File: config.mk
export PLATFORM = ihp-sg13g2
export DESIGN_NAME = morse_pattern_tx
export DESIGN_NICKNAME = d
export VERILOG_FILES = /design/src/rtl/morse_pattern_tx.sv
export SDC_FILE = /design/constraint.sdc
export NUM_CORES = 1
export LEC_CHECK = 0
export ABC_AREA = 1
export BUFFER_PORTS_ARGS = -buffer_cell sg13g2_buf_4
export CORE_UTILIZATION = 54
export CTS_CLUSTER_DIAMETER = 150
export DETAILED_ROUTE_END_ITERATION = 7
export GPL_TIMING_DRIVEN = 0
export HOLD_SLACK_MARGIN = 0.03
export PLACE_DENSITY = 0.79
export SLEW_MARGIN = 20
export SYNTH_ARGS = -nofsm -noshare
export SYNTH_HDL_FRONTEND = slang
export SYNTH_SLANG_ARGS = --single-unit
File: constraint.sdc
create_clock -name i_clock -period 1.35 [get_ports i_clock]
set_input_delay 0.27 -clock i_clock [delete_from_list [all_inputs] [get_ports i_clock]]
set_output_delay 0.27 -clock i_clock [all_outputs]
set_load 0.1 [all_outputs]
File: src/rtl/morse_pattern_tx.sv
// Morse/on-off pattern transmitter: plays a left-justified bit pattern MSB-first
// on one LED, one bit per TICK_DIV clocks, with optional gap-separated repeat.
module morse_pattern_tx #(
    parameter int TICK_DIV  = 25_000_000,
    parameter int PAT_W     = 16,
    parameter int GAP_UNITS = 7,
    localparam int LEN_W    = $clog2(PAT_W + 1)
) (
    input  logic             i_clock,
    input  logic             i_reset,
    input  logic             i_start,
    input  logic [PAT_W-1:0] i_pattern,
    input  logic [LEN_W-1:0] i_length,
    input  logic             i_repeat_en,
    input  logic             i_abort,
    output logic             o_ready,
    output logic             o_busy,
    output logic             o_led,
    output logic             o_done
);

    localparam int DIV_W = $clog2(TICK_DIV) + 1;
    localparam int GAP_W = $clog2(GAP_UNITS) + 1;
    localparam logic [DIV_W-1:0] DIV_LAST = DIV_W'(TICK_DIV - 1);
    localparam logic [GAP_W-1:0] GAP_LAST = GAP_W'(GAP_UNITS - 1);
    localparam logic [LEN_W-1:0] LEN_MAX  = LEN_W'(PAT_W);

    typedef enum logic [1:0] {
        S_IDLE = 2'd0,
        S_SEND = 2'd1,
        S_GAP  = 2'd2
    } state_t;

    state_t             r_state, w_state_next;
    logic [PAT_W-1:0]   r_shreg, w_shreg_next;
    logic [PAT_W-1:0]   r_pat_sh, w_pat_sh_next;
    logic [LEN_W-1:0]   r_cnt, w_cnt_next;
    logic [LEN_W-1:0]   r_len_sh, w_len_sh_next;
    logic [DIV_W-1:0]   r_div, w_div_next;
    logic [GAP_W-1:0]   r_gap, w_gap_next;
    logic               r_led, w_led_next;
    logic               r_done, w_done_next;
    logic               r_ready, r_busy;
    logic               w_tick;
    logic [LEN_W-1:0]   w_len_clamped;

    assign w_tick        = (r_div == DIV_LAST);
    assign w_len_clamped = (i_length > LEN_MAX) ? LEN_MAX : i_length;

    // State register plus all datapath/output registers
    always_ff @(posedge i_clock) begin
        if (i_reset) begin
            r_state  <= S_IDLE;
            r_shreg  <= '0;
            r_pat_sh <= '0;
            r_cnt    <= '0;
            r_len_sh <= '0;
            r_div    <= '0;
            r_gap    <= '0;
            r_led    <= 1'b0;
            r_done   <= 1'b0;
            r_ready  <= 1'b1;
            r_busy   <= 1'b0;
        end else begin
            r_state  <= w_state_next;
            r_shreg  <= w_shreg_next;
            r_pat_sh <= w_pat_sh_next;
            r_cnt    <= w_cnt_next;
            r_len_sh <= w_len_sh_next;
            r_div    <= w_div_next;
            r_gap    <= w_gap_next;
            r_led    <= w_led_next;
            r_done   <= w_done_next;
            r_ready  <= (w_state_next == S_IDLE);
            r_busy   <= (w_state_next != S_IDLE);
        end
    end

    // Next-state and next-output logic; abort outranks everything but reset
    always_comb begin
        w_state_next  = r_state;
        w_shreg_next  = r_shreg;
        w_pat_sh_next = r_pat_sh;
        w_cnt_next    = r_cnt;
        w_len_sh_next = r_len_sh;
        w_div_next    = r_div;
        w_gap_next    = r_gap;
        w_led_next    = r_led;
        w_done_next   = 1'b0;

        if (i_abort) begin
            w_state_next = S_IDLE;
            w_led_next   = 1'b0;
            w_div_next   = '0;
            w_gap_next   = '0;
        end else begin
            case (r_state)
                S_IDLE: begin
                    if (i_start && r_ready) begin
                        w_shreg_next  = i_pattern;
                        w_pat_sh_next = i_pattern;
                        w_cnt_next    = w_len_clamped;
                        w_len_sh_next = w_len_clamped;
                        w_div_next    = '0;
                        if (w_len_clamped == '0) begin
                            w_done_next = 1'b1;
                            w_led_next  = 1'b0;
                        end else begin
                            w_state_next = S_SEND;
                            w_led_next   = i_pattern[PAT_W-1];
                        end
                    end else begin
                        w_led_next = 1'b0;
                    end
                end
                S_SEND: begin
                    if (w_tick) begin
                        w_div_next   = '0;
                        w_shreg_next = {r_shreg[PAT_W-2:0], 1'b0};
                        w_cnt_next   = r_cnt - LEN_W'(1);
                        if (r_cnt == LEN_W'(1)) begin
                            w_led_next = 1'b0;
                            // repeat_en is only looked at here, at the pattern end
                            if (i_repeat_en) begin
                                w_state_next = S_GAP;
                                w_gap_next   = '0;
                            end else begin
                                w_state_next = S_IDLE;
                                w_done_next  = 1'b1;
                            end
                        end else begin
                            w_led_next = r_shreg[PAT_W-2];
                        end
                    end else begin
                        w_div_next = r_div + DIV_W'(1);
                    end
                end
                S_GAP: begin
                    w_led_next = 1'b0;
                    if (w_tick) begin
                        w_div_next = '0;
                        if (r_gap == GAP_LAST) begin
                            w_state_next = S_SEND;
                            w_gap_next   = '0;
                            w_shreg_next = r_pat_sh;
                            w_cnt_next   = r_len_sh;
                            w_led_next   = r_pat_sh[PAT_W-1];
                        end else begin
                            w_gap_next = r_gap + GAP_W'(1);
                        end
                    end else begin
                        w_div_next = r_div + DIV_W'(1);
                    end
                end
                default: begin
                    w_state_next = S_IDLE;
                    w_led_next   = 1'b0;
                end
            endcase
        end
    end

    assign o_ready = r_ready;
    assign o_busy  = r_busy;
    assign o_led   = r_led;
    assign o_done  = r_done;

endmodule

# ---- Yosys cells after proc, flatten, opt, wreduce, memory -nomap -nowiden
# Index checks and enable logic that the tools add are counted.
dict set report totals {
  elab_cells 83
  reg_bits 77
  out_inout_bits 4
}
dict set report classes {
  eq_ne 11
  mux 42
  add_sub_neg 3
  bitwise_logic 1
  magnitude_cmp 1
  n_reduce_logical 14
}
# cell n
set op_table {}
lappend op_table {{15-bit 2-to-1 mux} 4}
lappend op_table {{26-bit 2-to-1 mux} 2}
lappend op_table {{26-bit one-hot mux with 2 select lines} 1}
lappend op_table {{15-bit one-hot mux with 3 select lines} 1}
lappend op_table {{26-bit by 1-bit adder with 26-bit output, second input constant} 1}
lappend op_table {{26-bit by 25-bit == test with 1-bit output, second input constant} 1}
lappend op_table {{5-bit 2-to-1 mux} 5}
lappend op_table {{4-bit 2-to-1 mux} 5}
lappend op_table {{2-bit 2-to-1 mux} 8}
lappend op_table {{5-bit one-hot mux with 3 select lines} 1}
lappend op_table {{2-bit != test, second input constant} 6}
lappend op_table {{1-bit 2-to-1 mux} 11}
lappend op_table {{4-bit one-hot mux with 2 select lines} 1}
lappend op_table {{2-bit one-hot mux with 3 select lines} 1}
lappend op_table {{6-bit AND reduction} 1}
lappend op_table {{2-bit nonzero test} 3}
lappend op_table {{5-bit by 1-bit == test with 1-bit output, second input constant} 1}
lappend op_table {{5-bit greater-than comparator, second input constant} 1}
lappend op_table {{5-bit zero test} 1}
lappend op_table {{5-bit AND reduction} 1}
lappend op_table {{5-bit by 1-bit subtractor with 5-bit output, second input constant} 1}
lappend op_table {{4-bit by 1-bit adder with 4-bit output, second input constant} 1}
lappend op_table {{4-bit by 3-bit == test with 1-bit output, second input constant} 1}
lappend op_table {{2-bit zero test} 2}
lappend op_table {{other kinds (10)} 11}

# ---- Longest topological paths before layout
# Gate-level depths: netlist (run 1).
dict set report logic_depth {
  depth_word 8
  mapped_depth 13
}

# ---- Worst setup path after synthesis (run 1)
# Ideal clock, no wire load.
dict set report synth_timing {
  path_type {reg-to-reg}
  startpoint {register r_ready, in the netlist o_ready}
  endpoint {register r_cnt[1]}
  synth_period_minus_slack_ps 1403
  path_stages_with_launch 10
  required_time_ps 1226
  slack_ps -53
  arrival_ps 1279
  cell_sequence {dfrbpq_1 nand2_1 nor2_1 nor2_1 nor3_1 nand2_1 inv_1 buf_2 o21ai_1 a21oi_1}
}
dict set report synth_between {
  elab_chain_cells 3
}
# element line
set synth_rtl {}
lappend synth_rtl {{start: declaration} 43} ;# logic r_ready, r_busy;
lappend synth_rtl {{start signal: assignment} 74} ;# r_ready <= (w_state_next == S_IDLE);
lappend synth_rtl {{1-bit logical AND} 99} ;# if (i_start && r_ready) begin
lappend synth_rtl {{2-bit != test (no line)} n/a}
lappend synth_rtl {{6-bit AND reduction (no line)} n/a}
lappend synth_rtl {{end signal: assignment} 68} ;# r_cnt <= w_cnt_next;
lappend synth_rtl {{end: declaration} 37} ;# logic [LEN_W-1:0] r_cnt, w_cnt_next;
# Every way passes these cells.
# A chain may end at the register's enable or synchronous reset.

# ---- Worst setup path after layout (run 1)
dict set report layout_timing {
  startpoint {register r_div[1]}
  endpoint {register r_div[24]}
}
dict set report layout_between {
  elab_chain_cells 3
}
# element line
set layout_rtl {}
lappend layout_rtl {{start: declaration} 39} ;# logic [DIV_W-1:0] r_div, w_div_next;
lappend layout_rtl {{start signal: assignment} 70} ;# r_div <= w_div_next;
lappend layout_rtl {{26-bit by 1-bit adder with 26-bit output / 26-bit by 25-bit == test with 1-bit output (equally long branches)} {135, 152, 47}}
lappend layout_rtl {{26-bit 2-to-1 mux (*)} {117, 140}}
lappend layout_rtl {{26-bit one-hot mux with 2 select lines (*)} 97} ;# case (r_state)
# Mark *: on every way between the ends. The rest lies on a longest branch, timed or not.

==> metrics.cfg, run 1 <==
[run_status]
outcome=complete, but fails checks
violations_in_the_final_reports=fanout limit, setup timing

[grt]
aggregate_global_route_resource_usage=0.0970
grt_util_metal3=0.142
grt_max_degree=17
global_route.usage.metal4=0.00196
grt.busiest_layer=Metal2
grt_antenna_before_repair=0
grt_pass1_vias=4111
gr-total-overflow=0
global_route.usage.metal2=0.259
wire_length_of_the_first_global_routing_pass_um=26200

[critical_path]
timing.critical_path.cells=nand3_1, nor2_2, nand4_1, nor3_2, buf_2, nand3_1, nor3_2, nand3_1, nand2b_1, nand3_1, a21oi_1
timing.critical_path.to=r_div[24]
cp-end-kind=flop
critPathRequiredTime_ns=1.56
start_kind=flop
reg2reg_to=r_div[24]
worstSetupPathType=flop to flop
critical_path_depth=11
r2r_cells=11
critical_path.n_buffers_inverters=1
worst_r2r_startpoint=r_div[1]
crit_arrival_ns=1.81
crit_start=r_div[1]
worst_path_largest_cell_delay_ns=0.19
critical_path.most_common_cell=sg13g2_nand3_1
critical-path-top-delay-family=simple AND/OR/NAND/NOR gates
critical_path.slowest_cell=sg13g2_dfrbpq_2
maximum_fanout_along_the_worst_path=3
setup.reg_to_reg.worst_slack_ns=-0.26

[finish]
final_area_mm2=0.00997
drive_gt1_frac=0.217
finish.cell_count_without_fillers=727
finalCoreUtilization=0.754
insertedDiodeCount=0
layout-area-overhead-vs-synth_pct=34.9
nets=740

[yosys]
synth_seq_area_share=0.510
synth.most_common_cell=sg13g2_dfrbpq_1
post_synth.cell_area_avg_um2=14.7
syn_inst=503
post_synth_num_cell_types=30
area_share_of_the_leading_cell_type_in_the_synthesized_netlist=0.510
number_of_warnings_printed_during_yosys_synthesis=1
post_synth_most_frequent_cells=77 x sg13g2_dfrbpq_1, 74 x sg13g2_inv_1, 61 x sg13g2_nor2_1, 57 x sg13g2_a21oi_1, 52 x sg13g2_o21ai_1
synth_area_mm2=0.00739
synth_area_leaders=sg13g2_dfrbpq_1 51%, sg13g2_a21oi_1 7.0%, sg13g2_o21ai_1 6.4%, sg13g2_nor2_1 6.0%, sg13g2_inv_1 5.4%
dominantRegCellSynth=sg13g2_dfrbpq_1
netlist.top_cell.by_area=sg13g2_dfrbpq_1
synth_seq_cells=77

[route]
totalWireLength_um=16200
count_of_vias_placed_by_the_detailed_router=4263
drc_errors=0
dr.pass1.iters=5
detail-route-antenna-nets=0
viasPerCell=5.86
wire_per_inst_um=22.3
initial_drc_count=324

[floorplanning]
ioPinCount=30
floorplan.core_area_mm2=0.0132
width_of_the_chip_um=152
fp.dieArea_mm2=0.0231
floorplan.initialDensity=0.559
tapcell.inserted=0
floorplan.die.height_um=152
fp-row-count=30

[place]
dp.cells=630
pre_cts_ws_ns=-0.548
dp_hpwl_um=11300
io_buf_count=29
gp_routability_congestion=0.482
postPlaceCellArea_mm2=0.00853

[clock_tree]
worstSkewPairLatency_ns=0.34
cts_htree_levels=4
tritoncts=built
buffer_cell_driving_the_clock_tree_root=sg13g2_buf_4
cts.hold.buffers_added=0
max-clock-path-buffers=2
numClockSinks=77
tritoncts.num_buffers=17
clock_pin_transition_on_the_worst_setup_and_hold_timing_paths_ns=0.03

[timing]
hold_viol_final=0
slew_violations=0
ratio_of_final_minimum_period_to_clock_period=1.19
max_fanout_violation_count=1
rsz_0062_raised_after_global_routing=yes
period_minus_slack_ns=1.61
clock-skew-final_ns=0.00466
fmax_mhz=623
timing.final.ws_setup_ns=-0.256
finalSetupViolations=36
timing.slew.headroom=0.897
worstMarginPinSlew_ns=0.257

[power_and_ir_drop]
power.total_uw=5360
p_per_area_mw_per_mm2=538
maximum_vdd_drop_uv=9990
power.static_leakage_uw=0.268

[hold_path]
min-delay-path-class=primary input to flop

[flow_run]
drv_cap=0

==> cell families after synthesis <==
logic type      Yosys count  share of synthesized area
compound gates          143                      0.196
simple gates            182                      0.208
xor+xnor                  3                    0.00589
other cells               1                   0.000982
flops                    77                      0.510
buf+inv                  97                     0.0790
==> what timing repair did <==
action	CTS	global route
resized for setup	77	41
setup buffers	90	42
hold endpoints to repair	0	0
pin swaps	29	32
setup endpoints to repair	71	69
==> worst register-to-register path, delay by kind of cell (launching register included) <==
kind,cells,stage delay [ns]
buffers and inverters,1,0.12
AND/OR/NAND/NOR,9,1.08
flip-flops,1,0.19
AO/OA/AOI/OAI,1,0.09
==> how the worst min path moves through the flow <==
stage,startpoint,end,depth (start not counted)
after floorplan,r_len_sh[1],r_len_sh[1],2
after global placement,r_len_sh[1],r_len_sh[1],2
after detailed placement,r_len_sh[2],r_len_sh[2],2
after CTS,i_pattern[15],r_pat_sh[15],3
after global routing,i_pattern[15],r_pat_sh[15],3
final,i_pattern[15],r_pat_sh[15],3
==> registers in the layout, indices dropped and copies added (netlist names) <==
register / flops
o_busy: 1
r_state: 2
o_led: 1
r_cnt: 5
r_len_sh: 5
r_gap: 4
r_shreg: 15
o_ready: 1
r_div: 26
o_done: 1
r_pat_sh: 16
==> through the flow <==
stage / hold WS, ns / setup TNS, ns
finish: 0.105 / -3.41
global route: 0.0778 / -8.43
CTS: 0.0937 / -2.57
detailed placement: 0.282 / -19.71
global placement: 0.280 / -14.93
floorplan: 0.267 / -0.0912
==> layer usage <==
layer	part of all wire	vias to the layer above	wire length, um
Metal2	0.52	1923	8380
Metal1	-	2143	-
Metal4	0.067	2	1080
Metal5	0.0010	-	17
Metal3	0.41	195	6720
==> power by group <==
part | switching, uW | internal, uW
clock | 640 | 1000
combinational | 282 | 179
sequential | 39.3 | 3220
total | 962 | 4400
==> layout make-up <==
type / instances / area (um2)
sequential: 77 / 3790
multi-input combinational: 328 / 3260
fill: 576 / 3260
timing repair buffer: 116 / 1180
tie: 77 / 559
clock buffer: 29 / 479
inverter: 75 / 466
buffer: 22 / 212
clock inverter: 3 / 16.3
==> layout by cell type, fill, tap and decap left out, types with 17 or more instances in the layout <==
master,count
sg13g2_nor2_2,22
sg13g2_buf_8,23
sg13g2_inv_1,60
sg13g2_dfrbpq_1,65
sg13g2_nor2_1,44
sg13g2_a21oi_1,54
sg13g2_nand2_1,35
sg13g2_buf_1,94
sg13g2_a221oi_1,25
sg13g2_nand3_1,17
sg13g2_tiehi,77
sg13g2_buf_4,36
sg13g2_o21ai_1,52
Power figures use the tool's default switching activity.
==> run 2: changes to the inputs <==
--- a/config.mk
+++ b/config.mk
@@ -7,12 +7,13 @@
 export LEC_CHECK = 0
 export ABC_AREA = 1
 export BUFFER_PORTS_ARGS = -buffer_cell sg13g2_buf_4
+export CORE_MARGIN = 20
 export CORE_UTILIZATION = 54
 export CTS_CLUSTER_DIAMETER = 150
 export DETAILED_ROUTE_END_ITERATION = 7
 export GPL_TIMING_DRIVEN = 0
 export HOLD_SLACK_MARGIN = 0.03
-export PLACE_DENSITY = 0.79
+export PLACE_DENSITY_LB_ADDON = 0.05
 export SLEW_MARGIN = 20
 export SYNTH_ARGS = -nofsm -noshare
 export SYNTH_HDL_FRONTEND = slang
==> run 2 against run 1 <==
The run still ends with fanout limit, setup timing unresolved. Critical path depth increased by 3. Sequential power about the same. Fmax increased by 0.68%. Clock power about the same. Total power increased by 1.1%. Final area increased by 0.73%. Clock skew about the same. Die area increased by 6.7%. Final cell count decreased by 0.83%.
==> metrics.cfg, run 2 (synthesis results as in run 1) <==
[run_status]
outcome=complete, but fails checks
violations_in_the_final_reports=fanout limit, setup timing

[critical_path]
timing.critical_path.cells=nand3_1, nor2_2, nand4_1, buf_2, nor3_2, nand2_2, nor2_2, nand3_1, nor2_2, nand2_2, nor2_2, nand2_1, nand2_1, nand2_1
start_kind=flop
maximum_fanout_along_the_worst_path=4  ; +1
critical_path.slowest_cell=sg13g2_dfrbpq_2
critPathRequiredTime_ns=1.57  ; about the same
crit_arrival_ns=1.81  ; about the same
r2r_cells=14  ; +3
worst_path_largest_cell_delay_ns=0.19  ; about the same
critical-path-top-delay-family=simple AND/OR/NAND/NOR gates
critical_path.most_common_cell=sg13g2_nor2_2
reg2reg_to=r_div[25]
worstSetupPathType=flop to flop
worst_r2r_startpoint=r_div[1]
cp-end-kind=flop
critical_path.n_buffers_inverters=1  ; unchanged
setup.reg_to_reg.worst_slack_ns=-0.24  ; about the same

[finish]
layout-area-overhead-vs-synth_pct=35.9
most_common_library_cell_in_the_layout_ignoring_fill_and_taps=sg13g2_buf_1
drive_gt1_frac=0.236  ; +0.0185
largest_register_ffs=26  ; unchanged
multi_input_comb_area_mm2=0.00326  ; -0.17%
layout.cells.most_common_list=81 x sg13g2_buf_1, 77 x sg13g2_tiehi, 63 x sg13g2_dfrbpq_1
seqCellArea_mm2=0.00380  ; about the same
fill_cells=563  ; -2.3%
layout_top_registers=r_div (26), r_pat_sh (16), r_shreg (15)
nets=734  ; -0.81%
insertedDiodeCount=0  ; unchanged
max_flop_register=r_div

[timing]
setup-tns-final_ns=-3.07  ; +0.344 ns
ratio_of_final_minimum_period_to_clock_period=1.18  ; -0.00802
timing.hold.ws_ns=0.112  ; +0.00727 ns
slew_violations=0  ; unchanged
fmax_mhz=627  ; +0.68%
finalSetupViolations=29  ; -19%
worstMarginPinSlew_ns=0.233  ; -0.0243 ns
timing.final.ws_setup_ns=-0.245  ; +0.0108 ns
max_fanout_violation_count=1  ; unchanged
timing.slew.headroom=0.907  ; +0.00968
hold_viol_final=0  ; unchanged
rsz_0062_raised_after_global_routing=yes
clock-skew-final_ns=0.00472  ; +0.0000653 ns
period_minus_slack_ns=1.59  ; -0.0108 ns

[grt]
wire_length_of_the_first_global_routing_pass_um=27000  ; +3.2%
global_route.usage.metal2=0.261  ; +0.00191
grt_max_degree=17  ; unchanged
aggregate_global_route_resource_usage=0.0985  ; +0.00147
grt_antenna_before_repair=0  ; unchanged
grt_pass1_vias=4172  ; +1.5%
grt.busiest_layer=Metal2
grt_util_metal3=0.136  ; -0.00522
gr-total-overflow=0  ; unchanged
global_route.usage.metal4=0.0132  ; +0.0112

[place]
gp_routability_congestion=0.504  ; +4.5%
io_buf_count=29  ; unchanged
dp_hpwl_um=12000  ; +6.6%

[clock_tree]
numClockSinks=77  ; unchanged
cts_htree_levels=4  ; unchanged
buffer_cell_driving_the_clock_tree_root=sg13g2_buf_4
max-clock-path-buffers=2  ; unchanged
tritoncts=built
worstSkewPairLatency_ns=0.34  ; about the same
tritoncts.num_buffers=17  ; unchanged
clock_pin_transition_on_the_worst_setup_and_hold_timing_paths_ns=0.04  ; about the same

[route]
dr.pass1.iters=4  ; -1
drc_errors=0  ; unchanged
count_of_vias_placed_by_the_detailed_router=4411  ; +3.5%
wire_per_inst_um=24.9  ; +12%
totalWireLength_um=17900  ; +11%
initial_drc_count=308  ; -4.9%
viasPerCell=6.12  ; +4.3%
detail-route-antenna-nets=0  ; unchanged

[floorplanning]
floorplan.initialDensity=0.559  ; unchanged
width_of_the_chip_um=157  ; +3.3%
fp.dieArea_mm2=0.0247  ; +6.7%
tapcell.inserted=0  ; unchanged
floorplan.die.height_um=157  ; +3.3%
floorplan.core_area_mm2=0.0132  ; unchanged
fp-row-count=30  ; unchanged
ioPinCount=30  ; unchanged

[hold_path]
min-delay-path-class=primary input to flop
hold_depth=3  ; unchanged
hold_path_startpoint=i_pattern[15]
min_to=r_pat_sh[15]

[power_and_ir_drop]
maximum_vdd_drop_uv=8900  ; -11%
power.static_leakage_uw=0.266  ; -0.77%
p_per_area_mw_per_mm2=540  ; +0.38%

[flow_run]
drv_cap=0  ; unchanged

run 2: cell count changes in the layout (fill, tap and decap cells not counted), moves of 2 or more:
cell and change:
sg13g2_buf_1 -13, sg13g2_buf_16 +2, sg13g2_buf_2 +3, sg13g2_buf_8 +3, sg13g2_dfrbpq_1 -2, sg13g2_dfrbpq_2 +2
sg13g2_inv_1 -5, sg13g2_inv_2 +7, sg13g2_nor2_1 +2, sg13g2_nor2_2 -2
run 2: how the worst max path moves through the flow:
| stage | startpoint | to | slack, ns | depth (start not counted) |
|---|---|---|---|---|
| after floorplan | r_div[1] | r_div[23] | -0.05 | 11 |
| after global placement | r_state[1] | r_cnt[2] | -0.36 | 11 |
| after detailed placement | r_state[1] | r_cnt[2] | -0.63 | 12 |
| after CTS | r_div[5] | r_div[24] | -0.23 | 11 |
| after global routing | r_div[1] | r_div[24] | -0.40 | 12 |
| final | r_div[1] | r_div[25] | -0.24 | 14 |
run 2: cell type report:
| class | count | share of cell area |
|---|---|---|
| tie | 77 | 0.0556 |
| multi-input combinational | 328 | 0.324 |
| timing repair buffer | 112 | 0.129 |
| clock inverter | 3 | 0.00163 |
| buffer | 20 | 0.0182 |
| inverter | 75 | 0.0459 |
| sequential | 77 | 0.378 |
| clock buffer | 29 | 0.0477 |
run 2: tightest hold or removal path, cell delays in order:
cell and delay [ns]:
sg13g2_buf_4 0.06, sg13g2_inv_1 0.04, sg13g2_a21oi_1 0.05
run 2: timing repair:
action / 4_1_cts / 5_1_grt
setup endpoints to repair: 71 / 71
setup buffers: 53 / 29
resized for setup: 79 / 58
hold buffers: 0 / 0
pin swaps: 27 / 37
run 2: per-layer routing:
metal / wire, um / vias to the layer above
Metal1: - / 2137
Metal2: 9420 / 1979
Metal3: 6780 / 286
Metal4: 1650 / 9
Metal5: 88 / -
run 2: per-stage QoR:
| step | util | total power [uW] | area, um2 | worst slack (ns) | instances |
|---|---|---|---|---|---|
| 3_3_place_gp | 0.633 | 3650 | 8380 | -0.358 | 608 |
| 5_1_grt | 0.759 | 5590 | 10000 | -0.399 | 721 |
| 6_report | 0.759 | 5420 | 10000 | -0.245 | 721 |
| 3_5_place_dp | 0.645 | 3690 | 8530 | -0.627 | 630 |
| 4_1_cts | 0.731 | 5370 | 9660 | -0.229 | 708 |
| 2_1_floorplan | - | 3520 | 7950 | -0.0483 | 579 |
run 2: power by group:
group	total, uW	internal, uW	switching (uW)
Sequential	3260	3220	40.2
Combinational	513	211	302
Clock	1650	1000	648
Total	5420	4430	990
